**src/rtl/keypad_if.sv**
```systemverilog
// Keypad decoder bundle: debounced row/column lines in, decoded key events out.
interface keypad_if;
  logic [4:0] row_in;
  logic [3:0] col_in;
  logic [4:0] key_code;
  logic       key_valid;
  logic       key_repeat;
  logic       key_held;
  logic       key_error;

  modport master (
    output row_in,
    output col_in,
    input  key_code,
    input  key_valid,
    input  key_repeat,
    input  key_held,
    input  key_error
  );

  modport slave (
    input  row_in,
    input  col_in,
    output key_code,
    output key_valid,
    output key_repeat,
    output key_held,
    output key_error
  );
endinterface

```
**src/rtl/keypad_decoder.sv**
```systemverilog
// 5x4 keypad decoder: confirms a single stable key press, emits press and
// auto-repeat pulses while held, and demands a confirmed release before the next key.
module keypad_decoder #(
  parameter int unsigned CONFIRM_CYCLES = 200000,
  parameter int unsigned REPEAT_DELAY   = 50000000,
  parameter int unsigned REPEAT_RATE    = 10000000
) (
  input  logic     clk,
  input  logic     rst,
  keypad_if.slave  kp
);

  typedef enum logic [1:0] {
    IDLE    = 2'd0,
    CONFIRM = 2'd1,
    HELD    = 2'd2,
    RELEASE = 2'd3
  } state_t;

  localparam logic [31:0] CONFIRM_LAST = (CONFIRM_CYCLES > 32'd0) ? 32'(CONFIRM_CYCLES - 32'd1) : 32'd0;
  localparam logic [31:0] DELAY_LAST   = (REPEAT_DELAY > 32'd0)   ? 32'(REPEAT_DELAY - 32'd1)   : 32'd0;
  localparam logic [31:0] RATE_LAST    = (REPEAT_RATE > 32'd0)    ? 32'(REPEAT_RATE - 32'd1)    : 32'd0;

  function automatic logic [2:0] row_index(input logic [4:0] v);
    row_index = 3'd0;
    for (int i = 0; i < 5; i++) begin
      if (!v[i]) row_index = 3'(i);
    end
  endfunction

  function automatic logic [1:0] col_index(input logic [3:0] v);
    col_index = 2'd0;
    for (int i = 0; i < 4; i++) begin
      if (!v[i]) col_index = 2'(i);
    end
  endfunction

  function automatic logic [31:0] sat_inc(input logic [31:0] v);
    sat_inc = (v == 32'hFFFF_FFFF) ? v : v + 32'd1;
  endfunction

  logic [4:0]  row_r;
  logic [3:0]  col_r;
  state_t      state_r, state_n;
  logic [31:0] cnt_r, cnt_n;
  logic [31:0] rcnt_r, rcnt_n;
  logic        first_r, first_n;
  logic [4:0]  cand_r, cand_n;
  logic [4:0]  key_code_r, key_code_n;
  logic        key_valid_r, key_valid_n;
  logic        key_repeat_r, key_repeat_n;

  logic        idle_s, single_s, multi_s;
  logic [4:0]  code_s;
  logic [31:0] cnt_inc_s;
  logic [31:0] repeat_last_s;

  // Input capture register; decoding works only from these sampled lines.
  always_ff @(posedge clk or posedge rst) begin
    if (rst) begin
      row_r <= 5'b11111;
      col_r <= 4'b1111;
    end else begin
      row_r <= kp.row_in;
      col_r <= kp.col_in;
    end
  end

  // Classify the sampled pattern; row*4+col is simply the concatenated indices.
  always_comb begin
    idle_s   = (row_r == 5'b11111) || (col_r == 4'b1111);
    single_s = $onehot(~row_r) && $onehot(~col_r);
    multi_s  = !idle_s && !single_s;
    code_s   = {row_index(row_r), col_index(col_r)};
  end

  // State and event registers.
  always_ff @(posedge clk or posedge rst) begin
    if (rst) begin
      state_r      <= IDLE;
      cnt_r        <= 32'd0;
      rcnt_r       <= 32'd0;
      first_r      <= 1'b0;
      cand_r       <= 5'd0;
      key_code_r   <= 5'd0;
      key_valid_r  <= 1'b0;
      key_repeat_r <= 1'b0;
    end else begin
      state_r      <= state_n;
      cnt_r        <= cnt_n;
      rcnt_r       <= rcnt_n;
      first_r      <= first_n;
      cand_r       <= cand_n;
      key_code_r   <= key_code_n;
      key_valid_r  <= key_valid_n;
      key_repeat_r <= key_repeat_n;
    end
  end

  // Next-state logic. The IDLE->CONFIRM capture cycle counts as the first
  // stable clock, so acceptance lands CONFIRM_CYCLES clocks after the sample.
  always_comb begin
    state_n       = state_r;
    cnt_n         = cnt_r;
    rcnt_n        = rcnt_r;
    first_n       = first_r;
    cand_n        = cand_r;
    key_code_n    = key_code_r;
    key_valid_n   = 1'b0;
    key_repeat_n  = 1'b0;
    cnt_inc_s     = sat_inc(cnt_r);
    repeat_last_s = first_r ? DELAY_LAST : RATE_LAST;

    case (state_r)
      IDLE: begin
        if (single_s) begin
          state_n = CONFIRM;
          cand_n  = code_s;
          cnt_n   = 32'd0;
        end else begin
          state_n = IDLE;
        end
      end
      CONFIRM: begin
        if (single_s && (code_s == cand_r)) begin
          if (cnt_inc_s >= CONFIRM_LAST) begin
            state_n     = HELD;
            key_code_n  = cand_r;
            key_valid_n = 1'b1;
            cnt_n       = 32'd0;
            rcnt_n      = 32'd0;
            first_n     = 1'b1;
          end else begin
            cnt_n = cnt_inc_s;
          end
        end else begin
          state_n = IDLE;
          cnt_n   = 32'd0;
        end
      end
      HELD: begin
        if (idle_s) begin
          state_n = RELEASE;
          cnt_n   = 32'd0;
        end else if (single_s && (code_s == key_code_r)) begin
          // A due repeat right after another pulse waits one clock.
          if (rcnt_r >= repeat_last_s) begin
            if (!key_valid_r) begin
              key_valid_n  = 1'b1;
              key_repeat_n = 1'b1;
              rcnt_n       = 32'd0;
              first_n      = 1'b0;
            end else begin
              rcnt_n = rcnt_r;
            end
          end else begin
            rcnt_n = sat_inc(rcnt_r);
          end
        end else begin
          rcnt_n = rcnt_r;
        end
      end
      RELEASE: begin
        if (idle_s) begin
          if (cnt_inc_s >= CONFIRM_LAST) begin
            state_n = IDLE;
            cnt_n   = 32'd0;
          end else begin
            cnt_n = cnt_inc_s;
          end
        end else begin
          cnt_n = 32'd0;
        end
      end
      default: begin
        state_n = IDLE;
        cnt_n   = 32'd0;
        rcnt_n  = 32'd0;
      end
    endcase
  end

  assign kp.key_code   = key_code_r;
  assign kp.key_valid  = key_valid_r;
  assign kp.key_repeat = key_repeat_r;
  assign kp.key_held   = (state_r == HELD) || (state_r == RELEASE);
  assign kp.key_error  = multi_s;

endmodule
```
**src/flat_wrapper.sv**
```systemverilog
// flat-port wrapper written by rule: the top's interface ports become plain ports
module keypad_decoder_flat 
#(
  parameter int unsigned CONFIRM_CYCLES = 200000,
  parameter int unsigned REPEAT_DELAY   = 50000000,
  parameter int unsigned REPEAT_RATE    = 10000000
)
  (clk, rst, kp_row_in, kp_col_in, kp_key_code, kp_key_valid, kp_key_repeat, kp_key_held, kp_key_error);
  keypad_if kp_i ();
  input  logic clk;
  input  logic rst;
  input wire logic [$bits(kp_i.row_in)-1:0] kp_row_in;
  input wire logic [$bits(kp_i.col_in)-1:0] kp_col_in;
  output wire logic [$bits(kp_i.key_code)-1:0] kp_key_code;
  output wire logic [$bits(kp_i.key_valid)-1:0] kp_key_valid;
  output wire logic [$bits(kp_i.key_repeat)-1:0] kp_key_repeat;
  output wire logic [$bits(kp_i.key_held)-1:0] kp_key_held;
  output wire logic [$bits(kp_i.key_error)-1:0] kp_key_error;
  assign kp_i.row_in = kp_row_in;
  assign kp_i.col_in = kp_col_in;
  assign kp_key_code = kp_i.key_code;
  assign kp_key_valid = kp_i.key_valid;
  assign kp_key_repeat = kp_i.key_repeat;
  assign kp_key_held = kp_i.key_held;
  assign kp_key_error = kp_i.key_error;
  keypad_decoder #(.CONFIRM_CYCLES(CONFIRM_CYCLES), .REPEAT_DELAY(REPEAT_DELAY), .REPEAT_RATE(REPEAT_RATE)) u_core (.clk(clk), .rst(rst), .kp(kp_i));
endmodule
```
**config.mk**
```make
export PLATFORM = ihp-sg13g2
export DESIGN_NAME = keypad_decoder_flat
export DESIGN_NICKNAME = d
export VERILOG_FILES = /design/src/rtl/keypad_if.sv /design/src/rtl/keypad_decoder.sv /design/src/flat_wrapper.sv
export SDC_FILE = /design/constraint.sdc
export NUM_CORES = 1
export LEC_CHECK = 0
export BUFFER_PORTS_ARGS = -buffer_cell sg13g2_buf_2
export CORE_MARGIN = 20
export CORE_UTILIZATION = 54
export CTS_CLUSTER_SIZE = 4
export DETAILED_ROUTE_END_ITERATION = 7
export PLACE_DENSITY = 0.78
export SLEW_MARGIN = 10
export SYNTH_ARGS = -nofsm -noshare
export SYNTH_HDL_FRONTEND = slang
export SYNTH_SLANG_ARGS = --single-unit
```
**constraint.sdc**
```tcl
create_clock -name clk -period 1.77 [get_ports clk]
set_input_delay 0.354 -clock clk [delete_from_list [all_inputs] [get_ports clk]]
set_output_delay 0.354 -clock clk [all_outputs]
set_load 0.02 [all_outputs]
```
==> results_dict.tcl, run 1 <==
set metrics [dict create \
    fanout_violations 1 \
    num_vias 3702 \
    timing.rr.end "u_core.cnt_r[7]" \
    synth.cell_area_mm2 0.00750 \
    critPathMaxFanout 5 \
    swShare 0.162 \
    period_minus_slack_ns 1.68 \
    grt_pass1_wl_um 21300 \
    clkPwrFrac 0.334 \
    synth_area_leaders "dfrbpq_1 44%, nand2_1 5.9%, o21ai_1 5.6%" \
    synth.distinct_cells 35 \
    sequentialPowerShare 0.627 \
    worstPathCellList "nor2_2 -> o21ai_1 -> o21ai_1 -> nand2_1 -> buf_2 -> and2_1 -> buf_2" \
    finalPower_w 0.00345 \
    fp.coreArea_mm2 0.0133 \
    grt_overflow 0 \
    final-max-slew-violation-count 0 \
    place_area_mm2 0.00749 \
    std_cell_rows 30 \
    clock-root-buffer "buf_4" \
    ios 20 \
    required_ns 1.42 \
    rrSetupSlack_ns 0.11 \
    endpoint_kind "primary output" \
    fin_area_mm2 0.00805 \
    yosysSeqAreaShare 0.444 \
    critical_path_depth 7 \
    critPathCapture "kp_key_error" \
    share_comb_of_total_power 0.038 \
    fin_nets 553 \
    firstDrtPassIters 4 \
    hold_violations 0 \
    worstSetupPathType "reg2out" \
    p_int_w 0.00289 \
    crit_path_start_kind "flip-flop" \
    vias_per_cell 6.71 \
    drc_errors 0 \
    crit_arrival_ns 1.33 \
    wl_um 13000 \
    hold_path.class "in2reg" \
    synthToLayoutAreaGrowth_pct 7.33 \
    setup_violations 0 \
    initial_utilization 0.562 \
    synthFlopType "dfrbpq_1" \
    worstPathBufferInverterCount 2 \
    synth_top_area_cell "dfrbpq_1" \
    yosys-top-cells-count "68 x dfrbpq_1, 61 x nand2_1, 46 x o21ai_1, 33 x inv_1, 26 x a21oi_1" \
    cts_tree "built" \
    slowest_delay_ns 0.22 \
    reg2reg_from "u_core.col_r[3]" \
    ff2ff_path_depth 11 \
    cap_viol_max_count 0 \
    critPathLaunch "u_core.row_r[3]" \
    cts_buffers 17 \
    routabilityCongestion 0.498 \
    yosys_warnings 1 \
    syn-num-nets 504 \
    cp_slowest_cell "dfrbpq_1" \
    status "finished with violations" \
    grt_max_degree 17 \
    grt_pass1_vias 3431 \
    powerDensity_mw_per_mm2 429 \
    n_fill_cell 710 \
    n_antenna_cell 0 \
    hold_buffers 0 \
    yosysTopAreaCellShare 0.444 \
    cts.htree.levels 4 \
    tightest_slew_ns 0.292 \
    wl_per_cell_um 23.5 \
    power_switching_w 0.000561 \
    fin_crit_sh 0.952 \
    drive_gt1_frac 0.121 \
    tap_cells 0 \
    cts_buffer_depth 2 \
    synth.most_common_cell "dfrbpq_1" \
    postSynthAreaPerCell_um2 15.2 \
    fin_skew_ns 0.00342 \
    clock_sinks 68 \
    die_h_um 158 \
    die_area_mm2 0.0249 \
    cp_top_family "simple AND/OR/NAND/NOR gates" \
    drtIter0Drc 277 \
    clk_pin_slew_ns 0.03 \
    slew_headroom 0.884 \
    p_leak_nw 373 \
    ys_ff_latch 68 \
    grt.total_usage 0.0749 \
    max_freq_ghz 0.594 \
    violations "fanout limit" \
    drtAntennaViolNets 0 \
    portBuffers 19 \
    dieWidth_um 158 \
    antenna_found_initial 0 \
    ir_drop_mv 4.78 \
    clock_latency_ns 0.34 \
    hpwl_um 9310 \
    synth_cells 493 \
]
cells by family after synthesis:
| kind of cell | count (synthesis) | synth area share |
|---|---|---|
| AND/OR/NAND/NOR | 225 | 0.273 |
| buffers and inverters | 71 | 0.0902 |
| flip-flops | 68 | 0.444 |
| XOR/XNOR | 8 | 0.0155 |
| multiplexers | 11 | 0.0281 |
| AO/OA/AOI/OAI | 110 | 0.149 |
metal layers:
layer	wire length, µm	global-route usage	part of all wire	vias to the layer above
Metal1	-	-	-	1858
Metal2	7040	0.208	0.54	1681
Metal3	5130	0.102	0.40	161
Metal4	781	0.00261	0.060	2
Metal5	23	0	0.0018	-
power by group through the flow:
| stage | clock network [W] | logic [W] | registers (W) |
|---|---|---|---|
| 2_1_floorplan | 0 | 0.000108 | 0.00218 |
| 6_report | 0.00115 | 0.000133 | 0.00217 |
| 4_1_cts | 0.00117 | 0.000131 | 0.00216 |
| 3_3_place_gp | 0 | 0.000123 | 0.00218 |
| 5_1_grt | 0.00124 | 0.000147 | 0.00217 |
| 3_5_place_dp | 0 | 0.000127 | 0.00219 |
worst min path at each step:
stage | startpoint | to | slack, ns | cells past startpoint
after floorplan | u_core.cnt_r[17] | u_core.cnt_r[17] | 0.28 | 2
after global placement | u_core.cnt_r[17] | u_core.cnt_r[17] | 0.29 | 2
after detailed placement | u_core.cnt_r[17] | u_core.cnt_r[17] | 0.31 | 2
after CTS | kp_col_in[1] | u_core.col_r[1] | 0.10 | 2
after global routing | kp_col_in[1] | u_core.col_r[1] | 0.09 | 2
final | kp_col_in[1] | u_core.col_r[1] | 0.12 | 2
flip-flops by register name (all words and copies together) (netlist names):
name,count
u_core.cand_r,5
u_core.kp.key_valid,1
u_core.rcnt_r,26
u_core.col_r,4
u_core.cnt_r,18
u_core.kp.key_code,5
u_core.state_r,2
u_core.kp.key_repeat,1
u_core.first_r,1
u_core.row_r,5
layout by cell type (no fill, tap or decap), drive strengths merged, types with 4 or more instances in the layout:
cell	n
a21o	19
a21oi	26
a221oi	4
a22oi	15
and2	11
and3	11
buf	85
dfrbpq	68
inv	45
mux2	11
nand2	63
nand2b	11
nand3	24
nand4	21
nor2	25
nor3	22
o21ai	46
or2	21
or3	5
or4	4
xnor2	4
xor2	4
area by class of cell:
cell class | count | area, µm² | share of cell area
Inverter | 33 | 180 | 0.0223
Clock buffer | 17 | 392 | 0.0487
Clock inverter | 12 | 65.3 | 0.00811
Sequential cell | 68 | 3330 | 0.414
Timing Repair Buffer | 68 | 575 | 0.0714
Multi-Input combinational cell | 354 | 3500 | 0.435
metrics by stage:
stage / hold WS (ns) / instances / utilization / worst slack (ns) / TNS (ns)
after global placement: 0.293 / 513 / 0.562 / 0.142 / 0
final: 0.121 / 552 / 0.604 / 0.0856 / 0
after detailed placement: 0.313 / 513 / 0.562 / 0.0893 / 0
after CTS: 0.104 / 543 / 0.597 / 0.0112 / 0
after global routing: 0.0877 / 552 / 0.604 / -0.00554 / -0.00554
after floorplan: 0.283 / 493 / - / 0.0205 / 0
repair_timing:
action	CTS	global route
setup endpoints to repair	1	33
pin swaps	1	6
resized for setup	0	7
gates cloned	0	0
setup buffers	1	9
Note: power is estimated with default switching activity, not from simulation.
==> run 2: changes to the inputs <==
--- a/config.mk
+++ b/config.mk
@@ -7,10 +7,11 @@
 export LEC_CHECK = 0
 export BUFFER_PORTS_ARGS = -buffer_cell sg13g2_buf_2
 export CORE_MARGIN = 20
-export CORE_UTILIZATION = 54
+export CORE_UTILIZATION = 25
 export CTS_CLUSTER_SIZE = 4
 export DETAILED_ROUTE_END_ITERATION = 7
-export PLACE_DENSITY = 0.78
+export MAX_ROUTING_LAYER = Metal4
+export PLACE_DENSITY = 0.42
 export SLEW_MARGIN = 10
 export SYNTH_ARGS = -nofsm -noshare
 export SYNTH_HDL_FRONTEND = slang
==> run 2 against run 1 <==
  * The run still ends with fanout limit unresolved
  * Core utilization decreased by 32 points
  * Sequential power hardly changed
  * First-iteration DRC count is 53% lower
  * Clock skew increased by 0.0017 ns
  * Sequential share of layout area shrank 1.7 points
  * Non-clock buffer count unchanged
  * Global-route usage is 1.4 points lower
  * Register-to-register slack better by 0.04 ns
  * Via count decreased by 5.2%
  * Fmax up 2.1%
  * Flip-flop and latch count unchanged
  * Critical path type unchanged
  * Critical endpoint unchanged
  * Largest power group unchanged
==> results_dict.tcl, run 2 (synthesis results as in run 1) <==
set metrics [dict create \
    synthToLayoutAreaGrowth_pct 11.8 \
    antenna_found_initial 0 \
    setup_violations 0 \
    final_cells 552 \
    cts_buffers 17 \
    portBuffers 19 \
    wl_per_cell_um 25.0 \
    cp_slowest_cell "dfrbpq_2" \
    die_h_um 213 \
    swShare 0.161 \
    fin_util 0.285 \
    ir_drop_mv 10.6 \
    clk_pin_slew_ns 0.03 \
    drc_errors 0 \
    dieWidth_um 213 \
    final_common_cell "dfrbpq_1" \
    hpwl_um 10100 \
    rrSetupSlack_ns 0.15 \
    grt_max_degree 17 \
    drtAntennaViolNets 0 \
    slowest_delay_ns 0.22 \
    num_vias 3509 \
    power_switching_w 0.000686 \
    drtIter0Drc 130 \
    cap_viol_max_count 0 \
    crit_path_start_kind "flip-flop" \
    std_cell_rows 45 \
    period_minus_slack_ns 1.65 \
    powerDensity_mw_per_mm2 507 \
    crit_arrival_ns 1.30 \
    n_fill_cell 2025 \
    whs_ns 0.160 \
    critPathLaunch "u_core.col_r[3]" \
    fanout_violations 1 \
    reg.largest.list "u_core.rcnt_r: 26 flops, u_core.cnt_r: 18 flops" \
    endpoint_kind "primary output" \
    share_comb_of_total_power 0.031 \
    violations "fanout limit" \
    largest_reg_flops 26 \
    critical_path_depth 7 \
    die_area_mm2 0.0455 \
    worstPathCellList "or2_1 -> mux2_1 -> o21ai_1 -> buf_2 -> nand2_2 -> and2_1 -> buf_2" \
    clock_latency_ns 0.30 \
    cp_top_family "simple AND/OR/NAND/NOR gates" \
    tightest_slew_ns 0.301 \
    initial_utilization 0.255 \
    p_leak_nw 1340 \
    max_freq_ghz 0.606 \
    holdPathStages 2 \
    post-place-cells 519 \
    wl_um 13800 \
    clkPwrFrac 0.459 \
    clock_sinks 68 \
    hold_path.class "in2reg" \
    critPathCapture "kp_key_error" \
    cpMostUsedCell "buf_2" \
    top_register "u_core.rcnt_r" \
    setup_tns_ns 0 \
    reg2reg_from "u_core.col_r[3]" \
    hold_violations 0 \
    worstSetupPathType "reg2out" \
    n_antenna_cell 0 \
    firstDrtPassIters 4 \
    hold_buffers 0 \
    routabilityCongestion 0.583 \
    final-max-slew-violation-count 0 \
    p_int_w 0.00357 \
    drive_gt1_frac 0.120 \
    required_ns 1.42 \
    fin_area_mm2 0.00839 \
    final_cell_mix "66 x dfrbpq_1, 60 x nand2_1, 46 x o21ai_1" \
    slew_headroom 0.880 \
    cts_tree "built" \
    fin_skew_ns 0.00507 \
    ios 20 \
    cts_buffer_depth 2 \
    fin_nets 553 \
    ff2ff_path_depth 10 \
    grt.total_usage 0.0606 \
    critPathMaxFanout 8 \
    cts.htree.levels 4 \
    grt_overflow 0 \
    status "finished with violations" \
    grt_pass1_vias 3664 \
    fp.coreArea_mm2 0.0294 \
    tap_cells 0 \
    fin_crit_sh 0.932 \
    worstPathBufferInverterCount 2 \
    sequentialPowerShare 0.510 \
    place_area_mm2 0.00752 \
    clock-root-buffer "buf_8" \
    timing.rr.end "u_core.rcnt_r[24]" \
    vias_per_cell 6.36 \
    grt_pass1_wl_um 22500 \
]
[run 2: area by class of cell]
cell class,instances,area [µm²],share of cell area
repair buffers,68,559,0.0666
multi-input cells,354,3500,0.417
inverters,33,180,0.0214
clock buffers,17,749,0.0893
flip-flops and latches,68,3330,0.398
clock inverters,12,65.3,0.00779
[run 2: timing repair]
item | CTS | global route
endpoints found under the setup margin | 1 | 50
setup buffers | 0 | 4
pin swaps | 0 | 4
resized for setup | 1 | 5
hold endpoints to repair | 0 | 0
gates cloned | 0 | 0
[run 2: layer usage]
layer / part of all wire / wire (µm) / global-route usage / up-vias
Metal1: - / - / - / 1865
Metal2: 0.53 / 7380 / 0.104 / 1592
Metal3: 0.45 / 6260 / 0.0740 / 52
Metal4: 0.012 / 169 / 0 / 0
Metal5: 0 / 0 / - / -
[run 2: worst min path at each step]
| stage | start | to |
|---|---|---|
| after floorplan | u_core.cnt_r[17] | u_core.cnt_r[17] |
| after CTS | kp_col_in[1] | u_core.col_r[1] |
| final | kp_row_in[4] | u_core.row_r[4] |
| after detailed placement | u_core.cnt_r[17] | u_core.cnt_r[17] |
| after global routing | kp_col_in[3] | u_core.col_r[3] |
| after global placement | u_core.cnt_r[2] | u_core.cnt_r[2] |
[run 2: per-stage QoR]
stage                     total power (W)  setup slack [ns]
after global placement            0.00232            0.0922
after detailed placement          0.00232            0.0605
after global routing              0.00440           -0.0144
after floorplan                   0.00228            0.0205
final                             0.00426             0.120
after CTS                         0.00430            0.0131
[run 2: worst register-to-register path: cells and delay by family (launching register included)]
family	cells	stage delay (ns)
compound gates	3	0.30
buf+inv	3	0.40
flops	1	0.22
mux	1	0.13
simple gates	3	0.45
[run 2: power groups by stage]
| stage | Combinational, W | Clock [W] | Sequential (W) |
|---|---|---|---|
| CTS | 0.000135 | 0.00200 | 0.00217 |
| floorplan | 0.000108 | 0 | 0.00218 |
| detailed placement | 0.000134 | 0 | 0.00218 |
| finish | 0.000134 | 0.00195 | 0.00217 |
| global placement | 0.000134 | 0 | 0.00218 |
| global route | 0.000151 | 0.00207 | 0.00217 |
==> run 3: changes to the inputs <==
--- a/config.mk
+++ b/config.mk
@@ -6,12 +6,14 @@
 export NUM_CORES = 1
 export LEC_CHECK = 0
 export BUFFER_PORTS_ARGS = -buffer_cell sg13g2_buf_2
+export CELL_PAD_IN_SITES_DETAIL_PLACEMENT = 1
+export CELL_PAD_IN_SITES_GLOBAL_PLACEMENT = 2
 export CORE_MARGIN = 20
 export CORE_UTILIZATION = 25
 export CTS_CLUSTER_SIZE = 4
 export DETAILED_ROUTE_END_ITERATION = 7
 export MAX_ROUTING_LAYER = Metal4
-export PLACE_DENSITY = 0.42
+export PLACE_DENSITY = 0.58
 export SLEW_MARGIN = 10
 export SYNTH_ARGS = -nofsm -noshare
 export SYNTH_HDL_FRONTEND = slang
==> run 3 against run 2 <==
  * The run still ends with fanout limit unresolved
  * Critical path depth is the same
  * Non-clock buffer count increased by 12
  * Hold slack better by 0.0020 ns
  * Combinational power is essentially flat
  * Global-route usage grew 0.44 points
  * Die area did not move
  * Cell area increased by 1.5%
  * Power about the same
  * Fmax fell by 1.1%
  * Sequential power hardly changed
  * Critical path type unchanged
  * Critical endpoint unchanged
==> results_dict.tcl, run 3 (synthesis results as in run 1) <==
set metrics [dict create \
    firstDrtPassIters 4 \
    ff2ff_path_depth 10 \
    cts_buffer_depth 2 \
    crit_path_start_kind "flip-flop" \
    endpoint_kind "primary output" \
    whs_ns 0.162 \
    antenna_found_initial 0 \
    setup_violations 0 \
    final_common_cell "dfrbpq_1" \
    portBuffers 19 \
    p_leak_nw 1290 \
    grt_pass1_vias 3839 \
    synthToLayoutAreaGrowth_pct 13.5 \
    fin_util 0.290 \
    whs_endpoint "u_core.row_r[2]" \
    drtIter0Drc 163 \
    finalPower_w 0.00425 \
    cts_buffers 17 \
    num_vias 3555 \
    cp_slowest_cell "dfrbpq_2" \
    tightest_slew_ns 0.322 \
    powerDensity_mw_per_mm2 500 \
    final-max-slew-violation-count 0 \
    crit_arrival_ns 1.31 \
    worstPathBufferInverterCount 2 \
    cts_tree "built" \
    fin_crit_sh 0.942 \
    cp_top_family "simple AND/OR/NAND/NOR gates" \
    wl_um 14900 \
    place_area_mm2 0.00759 \
    die_h_um 213 \
    fp.coreArea_mm2 0.0294 \
    clk_pin_slew_ns 0.03 \
    fanout_violations 1 \
    fin_nets 565 \
    fin_skew_ns 0.00393 \
    cap_viol_max_count 0 \
    pre_cts_slack_ns 0.0561 \
    grt.total_usage 0.0651 \
    drtAntennaViolNets 0 \
    hold_path.class "in2reg" \
    max_freq_ghz 0.599 \
    largest_reg_flops 26 \
    holdPathStages 2 \
    critPathMaxFanout 8 \
    routabilityCongestion 0.586 \
    reg2reg_from "u_core.col_r[3]" \
    initial_utilization 0.255 \
    wl_per_cell_um 26.4 \
    slowest_delay_ns 0.22 \
    drive_gt1_frac 0.124 \
    clock_sinks 68 \
    rrSetupSlack_ns 0.14 \
    worstPathCellList "or2_1 -> mux2_1 -> o21ai_1 -> buf_1 -> nand2_2 -> and2_1 -> buf_2" \
    slew_headroom 0.872 \
    std_cell_rows 45 \
    hold_buffers 0 \
    fin_area_mm2 0.00851 \
    tap_cells 0 \
    final_cell_mix "66 x dfrbpq_1, 60 x nand2_1, 47 x buf_1" \
    die_area_mm2 0.0455 \
    vias_per_cell 6.30 \
    grt_max_degree 17 \
    timing.rr.end "u_core.rcnt_r[23]" \
    ir_drop_mv 10.1 \
    cts.htree.levels 4 \
    required_ns 1.42 \
    reg.largest.list "u_core.rcnt_r: 26 flops, u_core.cnt_r: 18 flops" \
    ios 20 \
    n_antenna_cell 0 \
    dieWidth_um 213 \
    drc_errors 0 \
    violations "fanout limit" \
    clock-root-buffer "buf_8" \
    top_register "u_core.rcnt_r" \
    finalWorstSetupSlack_ns 0.102 \
    clock_latency_ns 0.30 \
    hold_violations 0 \
    hpwl_um 11000 \
    hold_start "kp_row_in[2]" \
    grt_overflow 0 \
    worstSetupPathType "reg2out" \
    grt_pass1_wl_um 24500 \
    period_minus_slack_ns 1.67 \
    status "finished with violations" \
]
[run 3: how the worst max path moves through the flow]
stage | end | cells past startpoint | start | slack, ns
floorplan | u_core.cand_r[0] | 1 | rst | 0.02
global placement | u_core.kp.key_code[2] | 7 | u_core.row_r[4] | 0.10
detailed placement | u_core.rcnt_r[22] | 8 | u_core.col_r[3] | 0.06
CTS | kp_key_error | 6 | u_core.col_r[3] | 0.003
global route | u_core.rcnt_r[20] | 9 | u_core.row_r[2] | -0.01
finish | kp_key_error | 7 | u_core.col_r[3] | 0.10
[run 3: metrics by stage]
stage | setup TNS, ns | instances
finish | 0 | 564
CTS | 0 | 554
detailed placement | 0 | 525
global placement | 0 | 525
floorplan | 0 | 493
global route | -0.0140 | 564
[run 3: worst reg2reg max path, stage by stage (launching register included)]
cell	delay, ns
dfrbpq_2	0.22
or2_1	0.15
mux2_1	0.13
o21ai_1	0.14
buf_1	0.10
nand3_1	0.07
buf_4	0.10
or3_2	0.20
a22oi_1	0.13
buf_2	0.17
o21ai_1	0.08
[run 3: where the power goes]
group          total (W)  switching (W)  internal (W)
clock            0.00195       0.000579       0.00137
sequential       0.00217      0.0000337       0.00213
combinational   0.000135      0.0000716     0.0000636
total            0.00425       0.000684       0.00357
[run 3: per-layer routing]
metal   vias to the layer above  routed length [µm]  GRT usage
Metal1                     1885                   -          -
Metal2                     1645                7950      0.111
Metal5                        -                   0          -
Metal4                        0                 170    0.00138
Metal3                       25                6790     0.0787
[run 3: timing repair]
action	in CTS	in global routing
hold endpoints to repair	0	0
setup buffers	0	10
setup endpoints to repair	0	34
resized for setup	0	6
[run 3: area by class of cell]
| cell class | instances | area [µm²] |
|---|---|---|
| Timing Repair Buffer | 80 | 677 |
| Sequential cell | 68 | 3330 |
| Multi-Input combinational cell | 354 | 3510 |
| Clock buffer | 17 | 749 |
| Fill cell | 2161 | 20900 |
| Clock inverter | 12 | 65.3 |
| Inverter | 33 | 180 |
